`src/rtl/prores_vlc_pkg.sv`:
```
// Shared types and scan tables for the ProRes AC VLC path.
// Holds the progressive/interlaced scan orders and the sequencer FSM type.
package prores_vlc_pkg;

  localparam int BLK_COEFFS   = 64;
  localparam int FIRST_AC_IDX = 1;

  typedef enum logic [1:0] {
    ST_IDLE,
    ST_READ,
    ST_DRAIN,
    ST_DONE
  } seq_state_e;

  localparam logic [5:0] SCAN_PROG [64] = '{
    6'd0,  6'd1,  6'd8,  6'd9,  6'd2,  6'd3,  6'd10, 6'd11,
    6'd16, 6'd17, 6'd24, 6'd25, 6'd18, 6'd19, 6'd26, 6'd27,
    6'd4,  6'd5,  6'd12, 6'd20, 6'd13, 6'd6,  6'd7,  6'd14,
    6'd21, 6'd28, 6'd29, 6'd22, 6'd15, 6'd23, 6'd30, 6'd31,
    6'd32, 6'd33, 6'd40, 6'd48, 6'd41, 6'd34, 6'd35, 6'd42,
    6'd49, 6'd56, 6'd57, 6'd50, 6'd43, 6'd36, 6'd37, 6'd44,
    6'd51, 6'd58, 6'd59, 6'd52, 6'd45, 6'd38, 6'd39, 6'd46,
    6'd53, 6'd60, 6'd61, 6'd54, 6'd47, 6'd55, 6'd62, 6'd63
  };

  localparam logic [5:0] SCAN_ILACE [64] = '{
    6'd0,  6'd8,  6'd1,  6'd9,  6'd16, 6'd24, 6'd17, 6'd25,
    6'd2,  6'd10, 6'd3,  6'd11, 6'd18, 6'd26, 6'd19, 6'd27,
    6'd32, 6'd40, 6'd33, 6'd34, 6'd41, 6'd48, 6'd56, 6'd49,
    6'd42, 6'd35, 6'd43, 6'd50, 6'd57, 6'd58, 6'd51, 6'd59,
    6'd4,  6'd12, 6'd5,  6'd6,  6'd13, 6'd20, 6'd28, 6'd21,
    6'd14, 6'd7,  6'd15, 6'd22, 6'd29, 6'd36, 6'd44, 6'd37,
    6'd30, 6'd23, 6'd31, 6'd38, 6'd45, 6'd52, 6'd60, 6'd53,
    6'd46, 6'd39, 6'd47, 6'd54, 6'd61, 6'd62, 6'd55, 6'd63
  };

  function automatic logic [5:0] scan_pos(
    input logic       sel,
    input logic [5:0] idx
  );
    return sel ? SCAN_ILACE[idx] : SCAN_PROG[idx];
  endfunction

endpackage

```
`src/rtl/scan_order_rom.sv`:
```
// Combinational scan-order lookup: scan index -> raster position.
// SCAN_INTERLACED_EN adds a table select; otherwise progressive only.
module scan_order_rom
  import prores_vlc_pkg::*;
(
`ifdef SCAN_INTERLACED_EN
  input  logic       scan_sel_i,
`endif
  input  logic [5:0] idx_i,
  output logic [5:0] pos_o
);

  // Pick the raster position for the current scan index
  always_comb begin
`ifdef SCAN_INTERLACED_EN
    pos_o = scan_pos(scan_sel_i, idx_i);
`else
    pos_o = scan_pos(1'b0, idx_i);
`endif
  end

endmodule

```
`src/rtl/ac_coeff_scan_sequencer.sv`:
```
// Streams a slice's AC coefficients in interleaved scan order with runs.
// Optional macro SCAN_INTERLACED_EN adds the scan_sel input.
module ac_coeff_scan_sequencer
  import prores_vlc_pkg::*;
#(
  parameter int MAX_BLOCKS = 32,
  parameter int ADDR_W     = 11,
  parameter int RUN_W      = 11
) (
  input  logic              clk,
  input  logic              reset_n,
  input  logic              slice_start,
  input  logic [5:0]        num_blocks,
`ifdef SCAN_INTERLACED_EN
  input  logic              scan_sel,
`endif
  output logic              busy,
  output logic              done,
  output logic              coef_rd_en,
  output logic [ADDR_W-1:0] coef_rd_addr,
  input  logic [31:0]       coef_rd_data,
  output logic              out_start,
  output logic              out_valid,
  output logic              out_end,
  output logic [31:0]       out_coeff,
  output logic              run_valid,
  output logic [RUN_W-1:0]  run_length
);

  localparam int         POS_W     = $clog2(BLK_COEFFS);
  localparam logic [6:0] MAXB      = 7'(MAX_BLOCKS);
  localparam logic [5:0] LAST_IDX  = 6'(BLK_COEFFS - 1);
  localparam logic [5:0] FIRST_IDX = 6'(FIRST_AC_IDX);

  seq_state_e state_q, state_d;
  logic       drain_q, drain_d;
  logic [5:0] nb_q, nb_d;
  logic [5:0] blk_q, blk_d;
  logic [5:0] idx_q, idx_d;

  logic [POS_W-1:0] pos;
  logic             accept;
  logic             start_ok;
  logic             last_blk;
  logic             last_idx;

  logic p1_v_q;
  logic p1_first_q;
  logic p1_last_q;

  logic [RUN_W-1:0] zero_cnt_q, zero_cnt_d;
  logic             rv_d;
  logic [RUN_W-1:0] rl_d;

  logic             out_start_q;
  logic             out_valid_q;
  logic             out_end_q;
  logic [31:0]      out_coeff_q;
  logic             run_valid_q;
  logic [RUN_W-1:0] run_length_q;

`ifdef SCAN_INTERLACED_EN
  logic sel_q, sel_d;

  scan_order_rom u_rom (
    .scan_sel_i (sel_q),
    .idx_i      (idx_q),
    .pos_o      (pos)
  );
`else
  scan_order_rom u_rom (
    .idx_i (idx_q),
    .pos_o (pos)
  );
`endif

  assign accept = slice_start
                & (num_blocks != 6'd0)
                & ({1'b0, num_blocks} <= MAXB);
  assign start_ok = (state_q == ST_IDLE) & accept;
  assign last_blk = (blk_q == nb_q - 6'd1);
  assign last_idx = (idx_q == LAST_IDX);

  // FSM state and walk counters
  always_ff @(posedge clk or negedge reset_n) begin
    if (!reset_n) begin
      state_q <= ST_IDLE;
      drain_q <= 1'b0;
      nb_q    <= '0;
      blk_q   <= '0;
      idx_q   <= '0;
`ifdef SCAN_INTERLACED_EN
      sel_q   <= 1'b0;
`endif
    end else begin
      state_q <= state_d;
      drain_q <= drain_d;
      nb_q    <= nb_d;
      blk_q   <= blk_d;
      idx_q   <= idx_d;
`ifdef SCAN_INTERLACED_EN
      sel_q   <= sel_d;
`endif
    end
  end

  // Next state: walk blocks fastest, then scan index
  always_comb begin
    state_d = state_q;
    drain_d = drain_q;
    nb_d    = nb_q;
    blk_d   = blk_q;
    idx_d   = idx_q;
`ifdef SCAN_INTERLACED_EN
    sel_d   = sel_q;
`endif
    unique case (state_q)
      ST_IDLE: begin
        if (accept) begin
          nb_d    = num_blocks;
          blk_d   = '0;
          idx_d   = FIRST_IDX;
          state_d = ST_READ;
`ifdef SCAN_INTERLACED_EN
          sel_d   = scan_sel;
`endif
        end
      end
      ST_READ: begin
        if (last_blk) begin
          blk_d = '0;
          if (last_idx) begin
            idx_d   = '0;
            drain_d = 1'b0;
            state_d = ST_DRAIN;
          end else begin
            idx_d = idx_q + 6'd1;
          end
        end else begin
          blk_d = blk_q + 6'd1;
        end
      end
      ST_DRAIN: begin
        drain_d = 1'b1;
        if (drain_q) begin
          drain_d = 1'b0;
          state_d = ST_DONE;
        end
      end
      ST_DONE: state_d = ST_IDLE;
      default: state_d = ST_IDLE;
    endcase
  end

  // FSM-decoded outputs
  always_comb begin
    busy         = (state_q != ST_IDLE);
    done         = (state_q == ST_DONE);
    coef_rd_en   = (state_q == ST_READ);
    coef_rd_addr = ADDR_W'({blk_q, pos});
  end

  // Tags travelling alongside the outstanding read
  always_ff @(posedge clk or negedge reset_n) begin
    if (!reset_n) begin
      p1_v_q     <= 1'b0;
      p1_first_q <= 1'b0;
      p1_last_q  <= 1'b0;
    end else begin
      p1_v_q     <= coef_rd_en;
      p1_first_q <= coef_rd_en & (idx_q == FIRST_IDX)
                  & (blk_q == 6'd0);
      p1_last_q  <= coef_rd_en & last_idx & last_blk;
    end
  end

  // Zero-run accounting on the returning data
  always_comb begin
    zero_cnt_d = zero_cnt_q;
    rv_d       = 1'b0;
    rl_d       = '0;
    if (start_ok) begin
      zero_cnt_d = '0;
    end else if (p1_v_q) begin
      if (coef_rd_data == '0) begin
        if (zero_cnt_q != '1)
          zero_cnt_d = zero_cnt_q + RUN_W'(1);
      end else begin
        rv_d       = 1'b1;
        rl_d       = zero_cnt_q;
        zero_cnt_d = '0;
      end
    end
  end

  // Registered element and run outputs
  always_ff @(posedge clk or negedge reset_n) begin
    if (!reset_n) begin
      zero_cnt_q   <= '0;
      out_start_q  <= 1'b0;
      out_valid_q  <= 1'b0;
      out_end_q    <= 1'b0;
      out_coeff_q  <= '0;
      run_valid_q  <= 1'b0;
      run_length_q <= '0;
    end else begin
      zero_cnt_q   <= zero_cnt_d;
      out_start_q  <= p1_v_q & p1_first_q;
      out_valid_q  <= p1_v_q;
      out_end_q    <= p1_v_q & p1_last_q;
      out_coeff_q  <= p1_v_q ? coef_rd_data : '0;
      run_valid_q  <= rv_d;
      run_length_q <= rl_d;
    end
  end

  assign out_start  = out_start_q;
  assign out_valid  = out_valid_q;
  assign out_end    = out_end_q;
  assign out_coeff  = out_coeff_q;
  assign run_valid  = run_valid_q;
  assign run_length = run_length_q;

  // Run counter never reaches its ceiling for legal slice sizes
  a_run_no_sat: assert property (
    @(posedge clk) disable iff (!reset_n) zero_cnt_q != '1
  );

endmodule

```
`config.mk`:
```
export PLATFORM = asap7
export DESIGN_NAME = ac_coeff_scan_sequencer
export DESIGN_NICKNAME = d
export VERILOG_FILES = /design/src/rtl/prores_vlc_pkg.sv /design/src/rtl/scan_order_rom.sv /design/src/rtl/ac_coeff_scan_sequencer.sv
export SDC_FILE = /design/constraint.sdc
export NUM_CORES = 1
export LEC_CHECK = 0
export BUFFER_PORTS_ARGS = -buffer_cell BUFx2_ASAP7_75t_R
export CORE_AREA = 1 1 13.4 13.6
export CORNER = TC
export CTS_CLUSTER_SIZE = 16
export DETAILED_ROUTE_END_ITERATION = 10
export DIE_AREA = 0 0 14.4 14.6
export GPL_TIMING_DRIVEN = 0
export PLACE_DENSITY = 0.65
export SYNTH_ARGS = -nofsm -noshare
export SYNTH_HDL_FRONTEND = slang
export SYNTH_SLANG_ARGS = --single-unit
export TNS_END_PERCENT = 100
```
`constraint.sdc`:
```
# times in ps, capacitances in fF
create_clock -name clk -period 730 [get_ports clk]
set_input_delay 109.5 -clock clk [delete_from_list [all_inputs] [get_ports clk]]
set_output_delay 109.5 -clock clk [all_outputs]
set_load 5 [all_outputs]
```
# [Word-level counts from Yosys, hierarchy flattened]
# Memories as Yosys holds them, arrays and structs flattened.
# Index checks and enable logic that the tools add are counted.
[totals] register_bits=82 word_cells=87 rom_bits=384 inputBits=41 output_inout_bits=61 memories=1
[op_classes] mux=29 n_addsub=4 order_cmp=2 n_reduce_logical=14 n_eq_ne=12 bitwise=10
[mem_list] name="(name not given)" words=64 width=6 read_ports=1 rd_ports_with_merged_regs=0 wr=0 line="prores_vlc_pkg.sv:41" text="return sel ? SCAN_ILACE[idx] : SCAN_PROG[idx];"
[op_table] cell="$mux 11" n=7
[op_table] cell="$mux 6" n=7
[op_table] cell="$logic_not 32->1" n=1
[op_table] cell="$mux 32" n=1
[op_table] cell="$pmux 6 s2" n=2
[op_table] cell="$add 6x1->6 const B" n=2
[op_table] cell="$add 11x1->11 const B" n=1
[op_table] cell="$ne 11x11->1 const B" n=1
[op_table] cell="$and 1x1->1" n=9
[op_table] cell="$mux 2" n=4
[op_table] cell="$pmux 2 s4" n=1
[op_table] cell="$reduce_bool 2->1" n=4
[op_table] cell="$ge 7x7->1 const B" n=1
[op_table] cell="$not 6->7" n=1
[op_table] cell="$eq 6x1->1 const B" n=1
[op_table] cell="$eq 6x6->1" n=1
[op_table] cell="$eq 6x6->1 const B" n=1
[op_table] cell="$le 6x6->1 const B" n=1
[op_table] cell="$logic_not 6->1" n=1
[op_table] cell="$mux 1" n=6
[op_table] cell="$reduce_and 2->1" n=3
[op_table] cell="$reduce_and 3->1" n=2
[op_table] cell="$reduce_bool 6->1" n=1
[op_table] cell="$sub 6x1->6 const B" n=1
[op_table] cell="other kinds (8)" n=11

# [Depth between registers and ports, before layout]
# Gate-level depths: netlist of run 1.
[logic_depth] word_depth=6 ltp_mapped=7 mapped_depth_nobuf=6

# [Cells and area by module]
# From an unflattened synthesis of run 1, not the netlist that was laid out.
[hier_totals] hier_cells=436 area_unflattened_um2=62.417
[modules_own_cells] module="ac_coeff_scan_sequencer" seq_area_each_um2=31.085 area_each_um2=56.979 n_inst=1 cells_each=384
[modules_own_cells] module="scan_order_rom" seq_area_each_um2=0.000 area_each_um2=5.438 n_inst=1 cells_each=52

# [Least setup slack after synthesis of run 1]
# No wires, ideal clock.
[synth_path] path_type="in2reg" start="input num_blocks[4]" end="register nb_q[2]" n_path_buf=2 path_slack_ps=382.0 t_required_ps=711.2 cell_stages=7 setup_ps=18.8 arrival_ps=329.2 path_cell_list="OR5x1 -> OR3x1 -> AO21x2 -> BUFx3 -> BUFx3 -> NAND2x1 -> OA21x2"
[synth_via] elab_chain_len=4 elab_cells_between_ends=5 cone_classes="1 x order compare; 2 x bitwise; 2 x reduce/logical"
[synth_rtl] item="from (decl)" line="ac_coeff_scan_sequencer.sv:13" text="input logic [5:0] num_blocks,"
[synth_rtl] item="parallel branches: the longest is 2 deep, another holds $le 6x6->1"
[synth_rtl] item="$and 1x1->1 *" line="ac_coeff_scan_sequencer.sv:79" text="& ({1'b0, num_blocks} <= MAXB);"
[synth_rtl] item="$reduce_and 2->1 (no line) *"
[synth_rtl] item="to (signal assigned)" line="ac_coeff_scan_sequencer.sv:98" text="nb_q <= nb_d;"
[synth_rtl] item="to (decl)" line="ac_coeff_scan_sequencer.sv:37" text="logic [5:0] nb_q, nb_d;"
# Every way passes the cells marked *.
# A chain may end at the register's enable or synchronous reset.

# [Final worst setup path of run 1]
[layout_path] start="register idx_q[2]" end="output coef_rd_addr[3]"
[layout_via] elab_chain_len=4
[layout_rtl] item="from (decl)" line="ac_coeff_scan_sequencer.sv:39" text="logic [5:0] idx_q, idx_d;"
[layout_rtl] item="from (signal assigned)" line="ac_coeff_scan_sequencer.sv:100" text="idx_q <= idx_d;"
[layout_rtl] item="$not 6->7 (not written as such)" line="prores_vlc_pkg.sv:41"
[layout_rtl] item="$mem_v2 64x6"
[layout_rtl] item="$mux 6 (not written as such) (2 in series)" line="prores_vlc_pkg.sv:41"
[layout_rtl] item="to (decl)" line="ac_coeff_scan_sequencer.sv:20" text="output logic [ADDR_W-1:0] coef_rd_addr,"
# No other way between the ends. The select of a mux whose other input is x is not followed.

==> results of run 1 <==
[area by class of cell]
type	count	area, um2	area share, %
Timing Repair Buffer	102	7.81	10.1
Inverter	82	3.59	4.64
Clock inverter	2	0.190	0.245
Tap cell	92	2.68	3.47
Multi-Input combinational cell	244	24.7	32.0
Buffer	23	1.79	2.32
Sequential cell	82	31.1	40.2
Tie cell	82	3.59	4.64
Clock buffer	14	1.75	2.27
[registers in the layout (all words and copies together), names as in the netlist]
| register | count |
|---|---|
| blk_q | 6 |
| out_start | 1 |
| p1_first_q | 1 |
| run_length | 11 |
| drain_q | 1 |
| zero_cnt_q | 11 |
| idx_q | 6 |
| run_valid | 1 |
| state_q | 2 |
| out_valid | 1 |
| p1_last_q | 1 |
| out_coeff | 32 |
| p1_v_q | 1 |
| out_end | 1 |
| nb_q | 6 |
[critical path, cell delays in order, from the launching register on]
cell	delay (ps)
DFFASRHQNx1	75
INVx1	38
OA211x2	52
AO21x1	24
AOI21x1	12
AO21x1	18
BUFx2	27
[Yosys cell counts (all sizes together)]
| cell | n |
|---|---|
| OR2 | 9 |
| OAI22 | 1 |
| AO32 | 6 |
| AND4 | 7 |
| TIEHI | 1 |
| XOR2 | 3 |
| AO31 | 2 |
| OR5 | 3 |
| AOI211 | 1 |
| AOI22 | 1 |
| AND2 | 45 |
| OR4 | 13 |
| AO21 | 27 |
| OR3 | 18 |
| AND3 | 11 |
| OA211 | 6 |
| XNOR2 | 7 |
| AO221 | 4 |
| INV | 82 |
| NOR2 | 33 |
| AO22 | 2 |
| AND5 | 5 |
| OA21 | 10 |
| NAND2 | 14 |
| AOI21 | 7 |
| OAI21 | 7 |
| DFFASRHQN | 82 |
| NAND3 | 2 |
| BUF | 23 |
[final timing paths]
check,endpoint,slack (ps),cells after the start
max,coef_rd_addr[3],308,6
min reg2reg,out_start$_DFF_PN0_,51,1
max in group asynchronous,blk_q[1]$_DFFE_PN0P_,569,2
min,out_start$_DFF_PN0_,51,1
max reg2reg,idx_q[0]$_DFFE_PN0P_,394,7
min in group asynchronous,out_coeff[28]$_DFF_PN0_,58,1
[per-layer routing]
metal,up-vias,GRT usage [%]
M2,2388,14.9
M5,0,3.14
M3,215,14.1
M1,1701,-
M6,0,0
M7,-,0
M4,75,1.96
[power by group through the flow]
stage,clock [mW],combinational (mW),sequential [mW]
2_1_floorplan,0,0.101,0.121
5_1_grt,0.0966,0.133,0.121
6_report,0.0906,0.127,0.120
3_3_place_gp,0,0.125,0.123
3_5_place_dp,0,0.127,0.123
4_1_cts,0.0920,0.128,0.120
[cell families after synthesis]
group	share of synthesized area, %
xor gates and xnor gates	2.62
other	0.0714
and+or+nand+nor	24.2
buffers and inverters	8.78
DFF	50.7
AOI/OAI and AO/OA	13.6
[per-stage QoR]
stage,area (um2),std cells
after floorplan,64.8,513
after global placement,74.8,706
after detailed placement,75.3,707
after CTS,77.2,723
after global routing,77.2,723
final,77.2,723
==> flow_metrics.py, run 1 <==
metrics = {
    "run_status": {
        "status": "finished, final reports clean",
    },
    "detailed_routing": {
        "wl_mm": 1.17,
        "wire_per_inst_um": 1.62,
        "routed.top_layer": "M5",
        "wl_m2_um": 440,
        "drt_iter0_drc": 87,
        "first_pass_iters": 3,
        "vias": 4379,
        "wl_m3_um": 589,
        "wl_m4_um": 84,
        "drc_errors": 0,
        "drtAntennaViolNets": 0,
        "vias_per_cell": 6.06,
    },
    "clocking": {
        "clock_path_buffers": 2,
        "htree_levels": 3,
        "hold_buffers": 0,
        "clk_latency_ps": 63,
        "cts_setup_buffers": 0,
        "ctsResizeCount": 0,
        "cts_tree": "built",
        "cts_sinks": 82,
        "clkSlewWorstSetupHoldPaths_ps": 25,
        "cts-root-buf": "BUFx4",
        "cts_buffers": 9,
    },
    "die": {
        "fp.coreArea_um2": 154,
        "io-pin-count": 102,
        "rows": 46,
        "die_y_um": 14.6,
        "start_util_pct": 39.9,
        "die_width_um": 14.4,
        "dieArea_um2": 210,
    },
    "sta": {
        "finalCriticalPeriod_ps": 422,
        "rsz0062_at_grt": "false",
        "hold_viol_final": 0,
        "fin_hold_ws_ps": 50.8,
        "maxSlewViolCount": 0,
        "setup_slack_ps": 308,
        "slew_headroom_pct": 61.6,
        "fin_tns_setup_ps": 0,
        "tightest_slew_ps": 123,
        "timing.final.crit_share_pct": 57.8,
        "setup_viol": 0,
        "clock-skew-final_ps": 3.95,
        "clock.fmax_ghz": 2.37,
    },
    "placed_design": {
        "hpwl_um": 909,
        "io_buffers": 101,
        "place_ws_ps": 347,
        "globalplace.congestion": 0.551,
    },
    "yosys": {
        "yosys.area.top_type": "DFFASRHQNx1",
        "synth_top_cell_area_share_pct": 50.7,
        "seq_area_frac_synth_pct": 50.7,
        "synth.avg_cell_area_um2": 0.142,
        "synth.distinct_cells": 37,
        "synthesis.instances": 432,
        "synthesis.yosys.warnings": 1,
        "synth_area_leaders": "DFFASRHQNx1, AND2x2, INVx1",
        "synth_seq_cells": 82,
        "synth.cell_area_um2": 61.3,
    },
    "grt": {
        "grt.overflow.total": 0,
        "track_usage_pct": 6.97,
        "grt_pass1_wl_mm": 1.90,
        "grt_max_degree": 48,
        "first_global_vias": 4162,
    },
    "cells_and_area": {
        "n_fill_cell": 822,
        "most-common-layout-cells": "BUFx2, INVx1, DFFASRHQNx1, TIEHIx1, AND2x2",
        "area_growth_pct": 26.1,
        "final_common_cell": "BUFx2",
        "diodes": 0,
        "final_core_util_pct": 50.3,
        "final_nets": 667,
        "layout-drive-gt1-share_pct": 37.2,
    },
    "min_path": {
        "hp-class": "reg -> reg",
        "hp-start": "p1_first_q$_DFF_PN0_",
    },
    "power_and_ir_drop": {
        "power.share.clock_pct": 26.8,
        "intPower_mw": 0.214,
        "p_sw_mw": 0.124,
        "power_density_nw_per_um2": 4370,
        "seqPwrFrac_pct": 35.5,
        "total_power_mw": 0.338,
        "max-vdd-ir-drop_uv": 1190,
        "combPwrFrac_pct": 37.7,
        "p_sw_share_pct": 36.6,
        "p_leak_nw": 56.4,
    },
    "worst_setup_path": {
        "worstSetupPathType": "reg -> out",
        "worstPathArrival_ps": 312,
        "crit_fanout": 8,
        "critPathLaunchType": "register",
        "critPathCaptureType": "output pin",
        "crit-reg2reg-launch": "nb_q[1]$_DFFE_PN0P_",
        "required_ps": 621,
        "timing.critical_path.from": "idx_q[2]$_DFFE_PN0P_",
    },
    "run": {
        "cap_violations": 0,
    },
}
(Power assumes the default switching activity.)
==> inputs of run 2 (changes only) <==
- ABC_AREA: default -> 1
- CORE_AREA: 1 1 13.4 13.6 -> 1 1 14.2 14.4
- DIE_AREA: 0 0 14.4 14.6 -> 0 0 15.2 15.4
- PLACE_DENSITY: 0.65 -> 0.64
- clock period: 730 -> 430 ps (I/O delays scaled with it)
==> run 2 against run 1 <==
Compared with the run above: sequential share of layout area decreased by 4.1 points; synthesized area increased by 13%; flip-flop and latch count is the same; highest routed layer unchanged.
==> flow_metrics.py, run 2 <==
metrics = {
    "yosys": {
        "synthFlopType": "DFFASRHQNx1",
        "synth.avg_cell_area_um2": 0.135,
        "seq_area_frac_synth_pct": 44.7,
        "synth_top_cell_area_share_pct": 44.7,
        "synth_comb_area_leader": "simple AND/OR/NAND/NOR gates",
        "synth.distinct_cells": 35,
        "synth.most_common_cell": "INVx1",
        "synth.cell_area_um2": 69.5,
        "synth_top_cells_by_count": "INVx1, DFFASRHQNx1, NOR2x1, NAND2x1, AND2x2",
        "synthXorXnorAreaFrac_pct": 4.66,
        "synthesis.instances": 514,
        "yosys.area.top_type": "DFFASRHQNx1",
        "synthesis.yosys.warnings": 1,
        "synth_compound_gate_area_share_pct": 10.3,
        "synthSimpleGateAreaFrac_pct": 31.0,
        "synth_area_leaders": "DFFASRHQNx1, NOR2x1, NAND2x1",
        "synthArstFlopShare_pct": 100,
        "synthAdderAreaFrac_pct": 0,
        "synth_seq_cells": 82,
    },
    "sta": {
        "maxSlewViolCount": 0,
        "hold_viol_final": 0,
        "clock-skew-final_ps": 4.66,
        "tightest_slew_ps": 112,
        "rsz0062_at_grt": "false",
        "timing.final.crit_share_pct": 90.1,
        "setup_viol": 0,
        "slew_headroom_pct": 64.9,
        "finalCriticalPeriod_ps": 388,
        "fin_tns_setup_ps": 0,
        "clock.fmax_ghz": 2.58,
        "setup_slack_ps": 42.4,
    },
    "worst_setup_path": {
        "path_depth": 6,
        "crit_end": "coef_rd_addr[0]",
        "slowest_delay_ps": 79,
        "path_cells": "NAND2x1, OR3x1, OA211x2, OR3x1, NAND2x1, BUFx2",
        "timing.critical_path.from": "idx_q[3]$_DFFE_PN0P_",
        "critPathTopFamily": "simple AND/OR/NAND/NOR gates",
        "worstPathArrival_ps": 323,
        "r2r_cells": 9,
        "crit_fanout": 5,
        "cp_num_buf_inv": 1,
        "worstSetupPathType": "reg -> out",
        "critPathLaunchType": "register",
        "regToRegSetupSlack_ps": 112,
        "r2r-end": "zero_cnt_q[8]$_DFFE_PN0P_",
        "required_ps": 366,
        "cp_slowest_cell": "DFFASRHQNx1",
        "critPathCaptureType": "output pin",
        "crit-reg2reg-launch": "zero_cnt_q[0]$_DFFE_PN0P_",
    },
    "die": {
        "die_y_um": 15.4,
        "fp.coreArea_um2": 174,
        "die_width_um": 15.2,
        "dieArea_um2": 234,
        "io-pin-count": 102,
        "rows": 49,
        "start_util_pct": 40.0,
    },
    "grt": {
        "track_usage_pct": 6.92,
        "first_global_vias": 4577,
        "grt.overflow.total": 0,
        "grt_pass1_wl_mm": 2.12,
        "grt_max_degree": 41,
    },
    "cells_and_area": {
        "final_cells": 813,
        "largest_reg_flops": 32,
        "diodes": 0,
        "most-common-layout-cells": "BUFx2, INVx1, DFFASRHQNx1, TIEHIx1, NOR2x1",
        "final_core_util_pct": 49.5,
        "n_fill_cell": 956,
        "final_nets": 751,
        "area_growth_pct": 23.8,
        "layout-drive-gt1-share_pct": 34.0,
        "final_common_cell": "BUFx2",
    },
    "clocking": {
        "htree_levels": 3,
        "clk_latency_ps": 66,
        "cts_buffers": 9,
        "cts-root-buf": "BUFx4",
        "cts_tree": "built",
        "clkSlewWorstSetupHoldPaths_ps": 27,
        "cts_sinks": 82,
        "ctsResizeCount": 0,
        "cts_setup_buffers": 0,
        "clock_path_buffers": 2,
        "hold_buffers": 1,
    },
    "power_and_ir_drop": {
        "seqPwrFrac_pct": 31.9,
        "power.share.clock_pct": 22.4,
        "p_leak_nw": 61.4,
        "max-vdd-ir-drop_uv": 2560,
        "power_density_nw_per_um2": 7380,
        "total_power_mw": 0.635,
        "combPwrFrac_pct": 45.7,
        "intPower_mw": 0.367,
        "p_sw_share_pct": 42.2,
        "p_sw_mw": 0.268,
    },
    "min_path": {
        "hp-class": "in -> async",
    },
    "detailed_routing": {
        "drc_errors": 0,
        "vias": 4596,
        "drtAntennaViolNets": 0,
        "wl_mm": 1.28,
        "drt_iter0_drc": 68,
        "wire_per_inst_um": 1.58,
        "vias_per_cell": 5.65,
        "first_pass_iters": 2,
    },
    "run_status": {
        "status": "finished, final reports clean",
    },
    "placed_design": {
        "io_buffers": 101,
        "dpl.cell_count": 796,
        "globalplace.congestion": 0.573,
        "hpwl_mm": 1.03,
        "place_ws_ps": 105,
    },
    "run": {
        "cap_violations": 0,
    },
}
run 2: changes by cell type after synthesis, moves of 8 or more:
| cell | previous run | this run |
|---|---|---|
| NAND2x1 | 13 | 62 |
| NOR2x1 | 33 | 70 |
| OAI21x1 | 7 | 23 |
| XOR2x2 | 3 | 16 |
| OR3x1 | 18 | 7 |
| OR4x1 | 12 | 2 |
| OR2x2 | 9 | 0 |
| AND2x2 | 44 | 52 |
| AO21x2 | 8 | 0 |
run 2: cells by family after synthesis:
group                     after synthesis
DFF                                    82
buffers and inverters                 121
and+or+nand+nor                       226
xor gates and xnor gates               20
AOI/OAI and AO/OA                      64
other                                   1
run 2: power groups by stage:
stage	clock (mW)	combinational (mW)	sequential, mW
final	0.142	0.290	0.202
after global routing	0.154	0.305	0.204
after CTS	0.146	0.291	0.203
after detailed placement	0	0.290	0.208
after global placement	0	0.284	0.208
after floorplan	0	0.240	0.206
run 2: worst register-to-register path, delay by kind of cell, from the launching register on:
| kind | cells | stage delay (ps) |
|---|---|---|
| simple gates | 8 | 166 |
| flops | 1 | 79 |
| compound gates | 1 | 55 |
run 2: worst min path at each step:
stage	startpoint	end	slack [ps]	cells after the start
after floorplan	reset_n	blk_q[0]$_DFFE_PN0P_	43	0
after global routing	coef_rd_data[29]	out_coeff[29]$_DFF_PN0_	9	2
after CTS	coef_rd_data[27]	out_coeff[27]$_DFF_PN0_	13	2
after detailed placement	p1_first_q$_DFF_PN0_	out_start$_DFF_PN0_	54	1
after global placement	p1_first_q$_DFF_PN0_	out_start$_DFF_PN0_	54	1
final	reset_n	zero_cnt_q[5]$_DFFE_PN0P_	14	2
run 2: stage by stage:
step,hold slack (ps),area (um2)
global route,9.10,86.0
detailed placement,53.8,84.0
finish,14.4,86.0
global placement,53.5,83.2
CTS,13.0,86.0
floorplan,43.3,73.0
run 2: metal layers:
metal | up-vias | wire, um | global-route usage [%] | part of all wire [%]
M1 | 1839 | - | - | -
M4 | 46 | 130 | 2.14 | 10
M5 | 0 | 49 | 2.56 | 3.8
M6 | 0 | 0 | 0 | 0
M7 | - | 0 | 0 | 0
M3 | 242 | 612 | 13.5 | 48
M2 | 2469 | 490 | 15.9 | 38
run 2: layout make-up:
class / count / area, um2 / share of cell area (%)
tap: 98 / 2.86 / 3.32
clock buffer: 10 / 1.12 / 1.31
sequential: 82 / 31.1 / 36.1
buffer: 24 / 2.08 / 2.42
multi-input combinational: 310 / 31.9 / 37.1
clock inverter: 6 / 0.787 / 0.916
timing repair buffer: 104 / 8.21 / 9.55
tie: 82 / 3.59 / 4.17
inverter: 97 / 4.39 / 5.10
==> inputs of run 3 (changes only) <==
- MAX_ROUTING_LAYER: default -> M5
- clock period: 430 -> 420 ps (I/O delays scaled with it)
==> run 3 against run 2 <==
Compared with the run above: critical path depth did not move; final cell count did not move; clock skew fell by 0.25 ps; final area did not move; wire length rose by 0.23%; largest power group unchanged.
==> flow_metrics.py, run 3 (synthesis results as in run 2) <==
metrics = {
    "run_status": {
        "status": "finished, final reports clean",
    },
    "worst_setup_path": {
        "worstPathArrival_ps": 323,
        "critPathLaunchType": "register",
        "worstSetupPathType": "reg -> out",
        "required_ps": 357,
        "critPathCaptureType": "output pin",
        "crit_fanout": 5,
    },
    "cells_and_area": {
        "largest_reg_flops": 32,
        "final_common_cell": "BUFx2",
        "most-common-layout-cells": "BUFx2, INVx1, DFFASRHQNx1, TIEHIx1, NOR2x1",
        "layout-drive-gt1-share_pct": 34.0,
        "regArea_um2": 31.1,
        "multiInputGateArea_um2": 31.9,
        "diodes": 0,
        "final_nets": 751,
        "final_core_util_pct": 49.5,
        "n_fill_cell": 956,
        "area_growth_pct": 23.8,
    },
    "die": {
        "die_width_um": 15.2,
        "io-pin-count": 102,
        "rows": 49,
        "start_util_pct": 40.0,
        "dieArea_um2": 234,
        "fp.coreArea_um2": 174,
        "die_y_um": 15.4,
    },
    "sta": {
        "hold_viol_final": 0,
        "clock.fmax_ghz": 2.59,
        "fin_tns_setup_ps": 0,
        "maxSlewViolCount": 0,
        "finalCriticalPeriod_ps": 386,
        "clock-skew-final_ps": 4.40,
        "rsz0062_at_grt": "false",
        "setup_slack_ps": 34.0,
        "setup_viol": 0,
        "slew_headroom_pct": 65.2,
        "tightest_slew_ps": 111,
        "timing.final.crit_share_pct": 91.9,
    },
    "clocking": {
        "cts_tree": "built",
        "htree_levels": 3,
        "cts_buffers": 9,
        "cts-root-buf": "BUFx4",
        "hold_buffers": 1,
        "clkSlewWorstSetupHoldPaths_ps": 27,
        "ctsResizeCount": 0,
        "clock_path_buffers": 2,
        "cts_sinks": 82,
        "clk_latency_ps": 66,
        "cts_setup_buffers": 0,
    },
    "placed_design": {
        "place_ws_ps": 96.2,
        "hpwl_mm": 1.03,
        "globalplace.congestion": 0.621,
        "io_buffers": 101,
    },
    "power_and_ir_drop": {
        "seqPwrFrac_pct": 31.9,
        "power.share.clock_pct": 22.5,
        "p_sw_share_pct": 42.2,
        "p_leak_nw": 61.4,
        "intPower_mw": 0.375,
        "power_density_nw_per_um2": 7560,
        "combPwrFrac_pct": 45.6,
        "max-vdd-ir-drop_uv": 2610,
        "p_sw_mw": 0.274,
    },
    "detailed_routing": {
        "drtAntennaViolNets": 0,
        "drc_errors": 0,
        "wire_per_inst_um": 1.58,
        "wl_mm": 1.29,
        "vias": 4566,
        "drt_iter0_drc": 63,
        "first_pass_iters": 2,
        "vias_per_cell": 5.62,
    },
    "run": {
        "cap_violations": 0,
    },
    "grt": {
        "grt_pass1_wl_mm": 2.12,
        "track_usage_pct": 9.00,
        "first_global_vias": 4597,
        "grt.overflow.total": 0,
        "grtUsagem3_pct": 13.5,
        "grtUsagem4_pct": 1.88,
        "top_usage_layer": "M2",
        "grtUsagem2_pct": 16.1,
        "grt_max_degree": 41,
    },
    "min_path": {
        "hp-class": "in -> async",
    },
}
run 3: cell counts in the layout (fill, tap and decap cells not counted):
Identical to the previous run, type by type.
run 3: final timing paths:
check	endpoint	cells after the start	start	slack [ps]
setup / recovery	coef_rd_addr[0]	6	idx_q[3]$_DFFE_PN0P_	34
hold / removal	zero_cnt_q[5]$_DFFE_PN0P_	2	reset_n	13
setup reg to reg	zero_cnt_q[8]$_DFFE_PN0P_	9	zero_cnt_q[0]$_DFFE_PN0P_	103
hold reg to reg	out_start$_DFF_PN0_	1	p1_first_q$_DFF_PN0_	50
max in group asynchronous	out_coeff[18]$_DFF_PN0_	4	reset_n	308
min in group clk	out_coeff[21]$_DFF_PN0_	2	coef_rd_data[21]	14
run 3: power by group through the flow:
stage          clock, mW  combinational, mW  sequential [mW]
2_1_floorplan          0              0.246            0.211
5_1_grt            0.157              0.312            0.209
4_1_cts            0.150              0.298            0.207
3_5_place_dp           0              0.297            0.213
3_3_place_gp           0              0.291            0.213
6_report           0.146              0.296            0.207
run 3: critical path, cell delays in order, from the launching register on:
cell         delay, ps
DFFASRHQNx1         80
NAND2x1             31
OR3x1               40
OA211x2             37
OR3x1               29
NAND2x1             12
BUFx2               28
run 3: layout make-up:
type	count	share of cell area, %
buffer	24	2.42
multi-input combinational	310	37.1
sequential	82	36.1
clock inverter	6	0.916
tap	98	3.32
clock buffer	10	1.31
inverter	97	5.10
timing repair buffer	104	9.55
tie	82	4.17
run 3: per-stage QoR:
step / cells / power (mW) / hold slack (ps) / area [um2]
CTS: 813 / 0.656 / 11.4 / 86.0
finish: 813 / 0.650 / 13.2 / 86.0
floorplan: 595 / 0.457 / 41.8 / 73.0
detailed placement: 796 / 0.510 / 53.8 / 84.0
global placement: 794 / 0.504 / 53.5 / 83.2
global route: 813 / 0.678 / 7.81 / 86.0
run 3: per-layer routing:
| layer | vias to the layer above | routed length (um) | part of all wire, % |
|---|---|---|---|
| M5 | 0 | 51 | 4.0 |
| M7 | - | 0 | 0 |
| M4 | 48 | 119 | 9.3 |
| M3 | 235 | 610 | 47 |
| M2 | 2444 | 505 | 39 |
| M1 | 1839 | - | - |
| M6 | 0 | 0 | 0 |
